==> config.mk <==
export PLATFORM = ihp-sg13g2
export DESIGN_NAME = softstart_seq
export DESIGN_NICKNAME = d
export VERILOG_FILES = /design/src/rtl/softstart_seq.sv
export SDC_FILE = /design/constraint.sdc
export NUM_CORES = 1
export LEC_CHECK = 0
export BUFFER_PORTS_ARGS = -buffer_cell sg13g2_buf_2
export CORE_MARGIN = 25
export CORE_UTILIZATION = 40
export CTS_CLUSTER_SIZE = 8
export DETAILED_ROUTE_END_ITERATION = 16
export GPL_TIMING_DRIVEN = 0
export PLACE_DENSITY = 0.6
export SETUP_SLACK_MARGIN = 0.4
export SLEW_MARGIN = 20
export SYNTH_ARGS = -nofsm -noshare
export SYNTH_HDL_FRONTEND = slang
export SYNTH_SLANG_ARGS = --single-unit
export TNS_END_PERCENT = 50
==> constraint.sdc <==
create_clock -name CELCLK -period 3.1 [get_ports CELCLK]
set_input_delay 0.31 -clock CELCLK [delete_from_list [all_inputs] [get_ports CELCLK]]
set_output_delay 0.31 -clock CELCLK [all_outputs]
set_load 0.01 [all_outputs]
==> src/rtl/softstart_seq.sv <==
// Soft-start sequencer: holds the 5V reference discharged, precharges it, then
// ramps the reference code at a fixed rate and flags power-good on completion.
module softstart_seq #(
  parameter int CODE_W   = 8,
  parameter int STEP_DIV = 16,
  parameter int PRE_CYC  = 32,
  parameter int FLT_CYC  = 64
) (
  input  logic              CELCLK,
  input  logic              CELRST,
  input  logic              CELV,
  input  logic              CELG,
  input  logic              SUB,
  input  logic              en,
  input  logic              uvlo_ok,
  input  logic              ocp,
  output logic [CODE_W-1:0] ss_code,
  output logic              ss_hold,
  output logic              pgood,
  output logic              fault,
  output logic [2:0]        state
);

  localparam int CNT_MAX = (PRE_CYC > FLT_CYC) ? PRE_CYC : FLT_CYC;
  localparam int CNT_W   = (CNT_MAX > 1) ? $clog2(CNT_MAX) : 1;
  localparam int DIV_W   = (STEP_DIV > 1) ? $clog2(STEP_DIV) : 1;

  localparam logic [CNT_W-1:0]  PRE_LAST  = CNT_W'(PRE_CYC - 1);
  localparam logic [CNT_W-1:0]  FLT_LAST  = CNT_W'(FLT_CYC - 1);
  localparam logic [DIV_W-1:0]  DIV_LAST  = DIV_W'(STEP_DIV - 1);
  localparam logic [CODE_W-1:0] LAST_STEP = {{(CODE_W-1){1'b1}}, 1'b0};

  typedef enum logic [2:0] {
    S_IDLE  = 3'd0,
    S_PRE   = 3'd1,
    S_RAMP  = 3'd2,
    S_DONE  = 3'd3,
    S_FAULT = 3'd4
  } state_t;

  state_t             cur, nxt;
  logic [CODE_W-1:0]  code_n;
  logic               hold_n, pgood_n, fault_n;
  logic [CNT_W-1:0]   cnt, cnt_n;
  logic [DIV_W-1:0]   div, div_n;
  logic               go;

  // Supply/substrate pins are connectivity only.
  logic unused_pins;
  assign unused_pins = ^{CELV, CELG, SUB};

  assign go    = en & uvlo_ok;
  assign state = cur;

  always_ff @(posedge CELCLK or posedge CELRST) begin
    if (CELRST) begin
      cur     <= S_IDLE;
      ss_code <= '0;
      ss_hold <= 1'b1;
      pgood   <= 1'b0;
      fault   <= 1'b0;
      cnt     <= '0;
      div     <= '0;
    end else begin
      cur     <= nxt;
      ss_code <= code_n;
      ss_hold <= hold_n;
      pgood   <= pgood_n;
      fault   <= fault_n;
      cnt     <= cnt_n;
      div     <= div_n;
    end
  end

  always_comb begin
    nxt     = cur;
    code_n  = ss_code;
    hold_n  = ss_hold;
    pgood_n = pgood;
    fault_n = fault;
    cnt_n   = cnt;
    div_n   = div;

    unique case (cur)
      S_IDLE: begin
        if (go) begin
          nxt   = S_PRE;
          cnt_n = '0;
        end
      end

      S_PRE: begin
        if (!go) begin
          nxt    = S_IDLE;
          code_n = '0;
          hold_n = 1'b1;
          cnt_n  = '0;
          div_n  = '0;
        end else if (cnt == PRE_LAST) begin
          nxt    = S_RAMP;
          hold_n = 1'b0;
          cnt_n  = '0;
          div_n  = '0;
        end else begin
          cnt_n = cnt + 1'b1;
        end
      end

      S_RAMP, S_DONE: begin
        if (ocp) begin
          nxt     = S_FAULT;
          code_n  = '0;
          hold_n  = 1'b1;
          pgood_n = 1'b0;
          fault_n = 1'b1;
          cnt_n   = '0;
          div_n   = '0;
        end else if (!go) begin
          nxt     = S_IDLE;
          code_n  = '0;
          hold_n  = 1'b1;
          pgood_n = 1'b0;
          cnt_n   = '0;
          div_n   = '0;
        end else if (cur == S_RAMP) begin
          // Reaching full scale leaves RAMP, so the code cannot wrap.
          if (div == DIV_LAST) begin
            div_n  = '0;
            code_n = ss_code + 1'b1;
            if (ss_code == LAST_STEP) begin
              nxt     = S_DONE;
              pgood_n = 1'b1;
            end
          end else begin
            div_n = div + 1'b1;
          end
        end
      end

      S_FAULT: begin
        if (cnt == FLT_LAST) begin
          nxt     = S_IDLE;
          fault_n = 1'b0;
          cnt_n   = '0;
        end else begin
          cnt_n = cnt + 1'b1;
        end
      end

      default: begin
        nxt     = S_IDLE;
        code_n  = '0;
        hold_n  = 1'b1;
        pgood_n = 1'b0;
        fault_n = 1'b0;
        cnt_n   = '0;
        div_n   = '0;
      end
    endcase
  end

endmodule

==> qor.csv, run 1 <==
stage;metric;value;unit
logic_synthesis;ys.flop_type;dfrbpq_1;
floorplan;die-area;16320;um^2
clock_tree;root_buffer;buf_4;
finish;final_common_cell;dfrbpq_1;
sta;hold_viol;0;
detailed_routing;routed_via_density;6.203;
detailed_routing;remaining_drc_errors;0;
logic_synthesis;yosysUniqueCellTypes;27;
clock_tree;cts_max_level;2;
power;irDropWorstVdd;0.002174;V
global_route;grt.total_usage;0.04012;
placed_design;pre_cts_slack;1582;ps
power;p_leak;203.2;nW
critical_path;cp.arrival;1610;ps
finish;syn2layout_area_growth;12.16;%
placed_design;dp_hpwl;3.492;mm
detailed_routing;drt-pass1-iter-count;4;
logic_synthesis;syn_area_per_cell;15.49;um^2
clock_tree;clk_latency;190;ps
critical_path;start_kind;flip-flop;
detailed_routing;ant_nets;0;
clock_tree;cts_tree;done;
critical_path;cp_max_fo;8;
clock_tree;cts_num_sinks;24;
floorplan;start_util;0.4137;
sta;finalSetupViolations;0;
logic_synthesis;syn_area;2417;um^2
global_route;grt_pass1_vias;1196;
sta;maxSlewViolCount;0;
sta;max_clock_freq;645.2;MHz
floorplan;io_pins;22;
logic_synthesis;synth_seq_area_share;0.4865;
floorplan;die_w;127.7;um
clock_tree;path_clk_slew;50;ps
hold_path;worstHoldPathType;flip-flop to flip-flop;
finish;layout.nets;197;
logic_synthesis;ys_ff_latch;24;
sta;holdWs;301.7;ps
clock_tree;ctsLongestPathBuffers;2;
finish;diodes;0;
flow_run;cap_violations;0;
critical_path;crit_required;3160;ps
sta;min_period;1550;ps
power;power_density;256.4;nW/um^2
global_route;overflow;0;
floorplan;taps;0;
global_route;antenna_found_initial;0;
detailed_routing;wl;4.485;mm
clock_tree;holdBufCountCts;0;
logic_synthesis;synthCells;156;
sta;finalWorstSetupSlack;1550;ps
logic_synthesis;synth_nets;164;
placed_design;portBuffers;18;
sta;fin_tns_setup;0;ps
placed_design;gp_routability_congestion;0.4997;
sta;rsz0062_at_grt;false;
sta;tightest_slew;314.1;ps
detailed_routing;drt_iter0_drc;80;
sta;clock-skew-final;3.583;ps
status;status;completed;
clock_tree;post_cts_resized;0;
floorplan;core-area;5842;um^2
detailed_routing;vias;1160;
clock_tree;post-cts-setup-buffers;0;
detailed_routing;wl_per_cell;23.98;um
finish;drive_gt1_frac;0.1551;
logic_synthesis;yosys_warnings;1;
global_route;grt_max_degree;9;
power;power;695.1;uW
floorplan;die_h;127.7;um
floorplan;rows;20;
global_route;grt_pass1_wl;7.329;mm
sta;slew_headroom;0.8747;
critical_path;crit_type;flip-flop to flip-flop;
finish;mostFrequentLayoutCells;24 x dfrbpq_1, 22 x buf_2, 15 x o21ai_1;
critical_path;end_kind;flip-flop;
clock_tree;cts_buffers;5;
sta;fanout_violations;0;
sta;period_share;0.4999;
==> power by group <==
part | internal (mW) | switching, mW
registers | 0.443 | 0.0111
logic | 0.0397 | 0.0759
clock network | 0.0595 | 0.0653
total | 0.543 | 0.152
==> metrics by stage <==
stage               utilization  instance area, um^2  std cells
detailed placement       0.4516                 2638        182
global placement         0.4416                 2580        174
global route             0.4640                 2711        187
floorplan                     -                 2417        156
finish                   0.4640                 2711        187
CTS                      0.4640                 2711        187
==> worst max-delay path, stage by stage, from the launching register on <==
cell and delay (ps):
dfrbpq_1 190, buf_2 90, buf_1 150, or2_1 170, nand2_1 80, a221oi_1 220
buf_2 170, buf_1 170, nand3_1 120, a21oi_1 80
==> flip-flops by register name, indices dropped and copies added, names as in the netlist <==
register and flops:
pgood 1, ss_hold 1, ss_code 8, div 4, cnt 6, state 3
fault 1
==> layer usage <==
| layer | share of wire | up-vias | track usage | wire length (um) |
|---|---|---|---|---|
| Metal1 | - | 629 | - | - |
| Metal2 | 0.59 | 506 | 0.1079 | 2656 |
| Metal3 | 0.39 | 25 | 0.05759 | 1735 |
| Metal4 | 0.021 | 0 | 0.001164 | 93 |
| Metal5 | 0 | - | 0 | 0 |
==> cells by family after synthesis <==
logic type             synth area share
flip-flops                       0.4865
buffers and inverters           0.04505
multiplexers                    0.01502
AND/OR/NAND/NOR                  0.2553
XOR/XNOR                        0.03003
AO/OA/AOI/OAI                    0.1681
==> area by class of cell <==
| cell class | count | area, um^2 |
|---|---|---|
| Fill cell | 369 | 3132 |
| Sequential cell | 24 | 1176 |
| Multi-Input combinational cell | 115 | 1132 |
| Timing Repair Buffer | 26 | 221.4 |
| Clock buffer | 5 | 72.58 |
| Inverter | 12 | 65.32 |
| Buffer | 5 | 43.55 |
==> cells in the mapped netlist, drive strengths merged, types with 3 or more instances <==
master | count | area (um^2)
dfrbpq | 24 | 1176
o21ai | 15 | 136.1
nor2 | 14 | 101.6
a21oi | 13 | 117.9
nand3 | 13 | 117.9
inv | 12 | 65.32
nand2 | 10 | 72.58
a21o | 8 | 101.6
and2 | 7 | 63.50
buf | 5 | 43.55
nand4 | 5 | 54.43
nand2b | 3 | 27.22
nor2b | 3 | 30.84
nor4 | 3 | 32.66
xnor2 | 3 | 43.55
==> path summary, 6_finish.rpt <==
path,depth (start not counted),startpoint,slack [ps],end
worst max register to register,9,state[1],1550,ss_code[4]
worst min register to register,2,pgood,300,pgood
min in group asynchronous,3,CELRST,480,ss_hold
worst min-delay path,2,pgood,300,pgood
worst max-delay path,9,state[1],1550,ss_code[4]
max in group asynchronous,4,CELRST,2300,ss_code[0]
(Power assumes the default switching activity.)
==> run 2: changes to the inputs <==
Clock period 3.1 ns to 1.6 ns, I/O delays scaled along.
==> qor.csv, run 2 (synthesis results as in run 1) <==
stage;metric;value;unit;change
global_route;grt.total_usage;0.04094;;+0.0008227
detailed_routing;wl_per_cell;23.62;um;-1.5%
sta;period_share;0.7293;;+0.2294
detailed_routing;wl;4.819;mm;+7.4%
sta;maxSlewViolCount;0;;unchanged
placed_design;portBuffers;18;;unchanged
sta;finalSetupViolations;0;;unchanged
finish;syn2layout_area_growth;19.59;%;
critical_path;critPathSlowestCell;dfrbpq_1;;
global_route;grt_pass1_wl;7.480;mm;+2.1%
clock_tree;cts_max_level;2;;unchanged
sta;fanout_violations;0;;unchanged
power;irDropWorstVdd;0.002287;V;+5.2%
floorplan;core-area;5842;um^2;unchanged
global_route;overflow;0;;unchanged
detailed_routing;drt_iter0_drc;87;;+8.8%
placed_design;pre_cts_slack;85.55;ps;-1497 ps
critical_path;crit_type;flip-flop to flip-flop;;
placed_design;dp_hpwl;3.492;mm;unchanged
floorplan;start_util;0.4137;;unchanged
detailed_routing;vias;1265;;+9.1%
finish;fin_util;0.4947;;+0.03074
finish;stdcell_area;2890;um^2;+6.6%
placed_design;gp_routability_congestion;0.4997;;unchanged
status;status;completed;;
placed_design;place_inst;182;;unchanged
critical_path;end_kind;flip-flop;;
sta;rsz0062_at_grt;true;;
clock_tree;path_clk_slew;50;ps;about the same
sta;min_period;1167;ps;-382.9 ps
detailed_routing;ant_nets;0;;unchanged
critical_path;slowest_delay;180;ps;-40 ps
finish;layout.nets;214;;+8.6%
global_route;grt_max_degree;9;;unchanged
critical_path;cp_max_fo;8;;unchanged
finish;regMostFlops;ss_code;;
detailed_routing;remaining_drc_errors;0;;unchanged
detailed_routing;routed_via_density;6.201;;about the same
finish;stdcell_count;204;;+9.1%
finish;largest_register_ffs;8;;unchanged
floorplan;die_h;127.7;um;unchanged
sta;fin_tns_setup;0;ps;unchanged
clock_tree;cts_tree;done;;
hold_path;worstHoldPathType;input pin to flip-flop;;
clock_tree;cts_num_sinks;24;;unchanged
critical_path;cp.arrival;1240;ps;-370 ps
critical_path;crit_path_cell_trace;buf_2 -> buf_8 -> or2_1 -> buf_1 -> mux2_1 -> o21ai_1 -> xnor2_1 -> nor2b_1;;
power;p_leak;195.3;nW;-3.9%
floorplan;taps;0;;unchanged
floorplan;rows;20;;unchanged
global_route;antenna_found_initial;0;;unchanged
clock_tree;clk_latency;190;ps;about the same
sta;hold_viol;0;;unchanged
clock_tree;root_buffer;buf_4;;
floorplan;io_pins;22;;unchanged
global_route;grt_pass1_vias;1218;;+1.8%
floorplan;die_w;127.7;um;unchanged
finish;mostFrequentLayoutCells;23 x buf_2, 23 x buf_1, 20 x dfrbpq_1;;
sta;tightest_slew;255.4;ps;-58.71 ps
power;power_density;475.5;nW/um^2;+85%
clock_tree;ctsLongestPathBuffers;2;;unchanged
finish;top_regs;ss_code (8), cnt (6), div (4);;
placed_design;place_area;2638;um^2;unchanged
sta;slew_headroom;0.8982;;+0.02342
critical_path;start_kind;flip-flop;;
sta;max_clock_freq;856.9;MHz;+33%
detailed_routing;drt-pass1-iter-count;4;;unchanged
sta;clock-skew-final;3.312;ps;-0.2710 ps
finish;regArea;1183;um^2;+0.62%
floorplan;die-area;16320;um^2;unchanged
critical_path;crit_required;1670;ps;-1490 ps
flow_run;cap_violations;0;;unchanged
clock_tree;cts_buffers;5;;unchanged
finish;multi_input_area;1145;um^2;+1.1%
sta;finalWorstSetupSlack;433.0;ps;-1117 ps
finish;drive_gt1_frac;0.1961;;+0.04100
finish;diodes;0;;unchanged
finish;fillers;359;;-2.7%
-- run 2: cell count changes in the layout (fill, tap and decap cells not counted), sizes merged --
| cell | previous run | this run |
|---|---|---|
| buf | 36 | 53 |
-- run 2: timing repair --
item,in CTS,in global routing
hold buffers,0,0
setup endpoints to repair,18,19
gates resized for setup,6,9
pin swaps,3,12
setup buffers,5,12
-- run 2: path summary, 6_finish.rpt --
path | from | to | slack (ps) | cells after the start
worst min-delay path | ocp | state[2] | 170 | 3
min in group asynchronous | CELRST | ss_hold | 330 | 3
max in group asynchronous | CELRST | ss_code[0] | 950 | 4
worst max-delay path | state[1] | cnt[3] | 430 | 8
worst max register to register | state[1] | cnt[3] | 430 | 8
worst min register to register | pgood | pgood | 300 | 2
-- run 2: worst max-delay path, delay by kind of cell (launching register included) --
kind,cells,cell delay [ps]
flops,1,180
buf+inv,3,250
compound gates,1,120
simple gates,2,220
xor+xnor,1,110
mux,1,160
-- run 2: power breakdown --
part	switching [mW]	internal, mW
Clock	0.130	0.115
Combinational	0.157	0.0909
Sequential	0.0216	0.860
-- run 2: routing by layer --
layer | track usage | routed length (um) | up-vias
Metal2 | 0.1111 | 2753 | 552
Metal1 | - | - | 664
Metal5 | 0 | 16 | -
Metal4 | 0.001164 | 234 | 2
Metal3 | 0.05804 | 1814 | 47
-- run 2: stage by stage --
stage	hold slack, ps	total power, mW
after floorplan	268.9	1.044
final	174.6	1.374
after CTS	164.1	1.369
after detailed placement	297.7	1.114
after global routing	183.5	1.431
after global placement	278.8	1.104
-- run 2: layout make-up --
cell class	count	share of cell area
Sequential cell	24	0.4093
Multi-Input combinational cell	115	0.3961
Timing Repair Buffer	43	0.1312
Clock buffer	5	0.02511
Inverter	12	0.02323
Buffer	5	0.01507
==> run 3: changes to the inputs <==
Settings changed: ABC_AREA set to 1, PLACE_DENSITY 0.6 to 0.62.
Clock period 1.6 ns to 1 ns, I/O delays scaled along.
==> qor.csv, run 3 <==
stage;metric;value;unit;change
flow_run;cap_violations;0;;unchanged
detailed_routing;routed_via_density;5.437;;-12%
hold_path;worstHoldPathType;input pin to flip-flop;;
power;combinationalPowerShare;0.402;;+0.222
clock_tree;root_buffer;buf_4;;
power;p_switching;1.058;mW;+240%
power;seq_power_share;0.469;;-0.172
detailed_routing;remaining_drc_errors;0;;unchanged
placed_design;gp_routability_congestion;0.4774;;-4.5%
detailed_routing;ant_nets;0;;unchanged
logic_synthesis;synthTopCellsByCount;58 x nand2_1, 24 x dfrbpq_1, 19 x inv_1, 19 x nor2_1;;
floorplan;io_pins;22;;unchanged
logic_synthesis;syn_area;2558;um^2;+5.9%
floorplan;core-area;5988;um^2;+2.5%
finish;mostFrequentLayoutCells;40 x nand2_1, 38 x buf_1, 22 x nand2_2;;
placed_design;dp_hpwl;3.610;mm;+3.4%
status;violations;setup timing;;
detailed_routing;wl_per_cell;20.53;um;-13%
status;status;finished with violations;;
logic_synthesis;syn_area_per_cell;13.54;um^2;-13%
sta;tightest_slew;179.7;ps;-75.65 ps
sta;finalWorstSetupSlack;-24.98;ps;-458.0 ps
critical_path;crit_type;flip-flop to flip-flop;;
critical_path;start_kind;flip-flop;;
critical_path;critPathSlowestCell;dfrbpq_2;;
clock_tree;cts_max_level;2;;unchanged
global_route;grt_pass1_vias;1322;;+8.5%
critical_path;critPathMostFrequentCell;nand2_2;;
logic_synthesis;yosys-top-cells-area;dfrbpq_1 46%, nand2_1 16%, nor2_1 5.4%;;
clock_tree;path_clk_slew;50;ps;about the same
sta;min_period;1025;ps;-142.0 ps
finish;diodes;0;;unchanged
placed_design;place_area;2816;um^2;+6.7%
global_route;grt_max_degree;9;;unchanged
placed_design;place_inst;213;;+17%
logic_synthesis;synth_nets;197;;+20%
finish;largest_register_ffs;8;;unchanged
floorplan;die_h;130.0;um;+1.8%
finish;fin_util;0.5909;;+0.09619
logic_synthesis;synth_top_area_frac;0.4596;;-0.02692
sta;max_clock_freq;975.6;MHz;+14%
floorplan;die_w;130.0;um;+1.8%
global_route;overflow;0;;unchanged
floorplan;die-area;16890;um^2;+3.5%
detailed_routing;wl;5.399;mm;+12%
clock_tree;cts_num_sinks;24;;unchanged
sta;hold_viol;0;;unchanged
finish;layout.nets;270;;+26%
sta;holdWs;102.5;ps;-72.17 ps
finish;stdcell_area;3538;um^2;+22%
critical_path;crit_required;1080;ps;-590 ps
finish;final_common_cell;nand2_1;;
logic_synthesis;yosys_warnings;1;;unchanged
logic_synthesis;ys_ff_latch;24;;unchanged
critical_path;cp_max_fo;4;;-4
logic_synthesis;yosysUniqueCellTypes;25;;-7.4%
clock_tree;cts_buffers;5;;unchanged
critical_path;cp.arrival;1110;ps;-130 ps
floorplan;start_util;0.4273;;+0.01361
power;p_leak;178.3;nW;-8.7%
detailed_routing;drt_iter0_drc;138;;+59%
sta;finalSetupViolations;3;;+3
logic_synthesis;synthMostInstantiatedCell;nand2_1;;
detailed_routing;vias;1430;;+13%
logic_synthesis;synthCells;189;;+21%
global_route;grt_pass1_wl;8.114;mm;+8.5%
power;power_density;974.9;nW/um^2;+110%
finish;drive_gt1_frac;0.4030;;+0.2070
placed_design;portBuffers;18;;unchanged
power;switching_share;0.3067;;+0.08238
finish;stdcell_count;263;;+29%
critical_path;end_kind;flip-flop;;
clock_tree;clk_latency;200;ps;about the same
power;irDropWorstVdd;0.008884;V;+290%
logic_synthesis;synth_seq_area_share;0.4596;;-0.02692
sta;clock-skew-final;3.405;ps;+0.09267 ps
power;clockPowerShare;0.129;;-0.049
logic_synthesis;ys.flop_type;dfrbpq_1;;
critical_path;slowest_delay;210;ps;+30 ps
sta;maxSlewViolCount;0;;unchanged
sta;fanout_violations;0;;unchanged
sta;slew_headroom;0.9283;;+0.03017
critical_path;crit_path_cell_trace;nand2_2 -> nor2b_2 -> nand2_2 -> nand2_2 -> buf_1 -> nand2_1 -> nor2_2 -> nand2_2 -> nand2_1 -> nand2_1;;
logic_synthesis;yosys.area.top_type;dfrbpq_1;;
clock_tree;ctsLongestPathBuffers;2;;unchanged
floorplan;rows;20;;unchanged
global_route;grt.total_usage;0.04200;;+0.001056
finish;syn2layout_area_growth;38.30;%;
finish;regMostFlops;ss_code;;
global_route;antenna_found_initial;0;;unchanged
finish;top_regs;ss_code (8), cnt (6), div (4);;
sta;rsz0062_at_grt;true;;
power;p_int;2.391;mW;+120%
placed_design;pre_cts_slack;-159.0;ps;-244.5 ps
clock_tree;cts_tree;done;;
floorplan;taps;0;;unchanged
detailed_routing;drt-pass1-iter-count;4;;unchanged
sta;period_share;1.025;;+0.2956
[run 3: changes by cell type after synthesis, sizes merged, moves of 6 or more]
cell / previous run / this run
inv: 12 / 23
a21o: 8 / 0
o21ai: 15 / 9
and2: 7 / 0
nand2: 10 / 62
nor2: 14 / 25
[run 3: layout make-up]
| type | count | area [um^2] |
|---|---|---|
| sequential | 24 | 1201 |
| multi-input combinational | 141 | 1366 |
| fill | 321 | 2449 |
| timing repair buffer | 66 | 702.2 |
| clock buffer | 8 | 94.35 |
| inverter | 23 | 150.6 |
| buffer | 1 | 23.59 |
[run 3: per-stage QoR]
step | setup TNS, ps | total power, mW
2_1_floorplan | 0 | 2.224
3_3_place_gp | -130.5 | 2.459
3_5_place_dp | -2267 | 2.493
4_1_cts | 0 | 3.186
5_1_grt | -1145 | 3.678
6_report | -35.18 | 3.449
[run 3: cells by family (layout without fill, tap and decap cells)]
group,count (synthesis),count (layout),share of synthesized area
AO/OA/AOI/OAI,20,20,0.07375
flip-flops,24,24,0.4596
buffers and inverters,24,98,0.05887
AND/OR/NAND/NOR,114,114,0.3681
XOR/XNOR,7,7,0.03972
[run 3: final timing paths]
| kind | start | endpoint | slack (ps) | cells past startpoint |
|---|---|---|---|---|
| max | div[0] | state[1] | -20 | 10 |
| min | ocp | state[2] | 100 | 3 |
| max reg2reg | div[0] | state[1] | -20 | 10 |
| min reg2reg | pgood | pgood | 300 | 2 |
| max in group asynchronous | CELRST | ss_code[1] | 510 | 4 |
| min in group asynchronous | CELRST | state[2] | 240 | 3 |
[run 3: power groups by stage]
stage | combinational [mW] | clock [mW] | sequential [mW]
after floorplan | 0.590 | 0 | 1.63
after global placement | 0.829 | 0 | 1.63
after detailed placement | 0.857 | 0 | 1.64
after CTS | 1.12 | 0.467 | 1.59
after global routing | 1.54 | 0.511 | 1.63
final | 1.39 | 0.445 | 1.62
[run 3: critical path, delay by kind of cell, from the launching register on]
family | cells | cell delay [ps]
DFF | 1 | 210
and+or+nand+nor | 9 | 610
buffers and inverters | 1 | 70
[run 3: repair_timing]
action	in CTS	in global routing
resized for setup	25	37
pin swaps	14	8
setup buffers	23	19
setup endpoints to repair	36	52
hold buffers	0	0
[run 3: layer usage]
| metal | vias to the layer above | wire (um) | global-route usage |
|---|---|---|---|
| Metal1 | 758 | - | - |
| Metal2 | 633 | 2772 | 0.1026 |
| Metal3 | 39 | 2455 | 0.06900 |
| Metal4 | 0 | 171 | 0 |
| Metal5 | - | 0 | 0 |
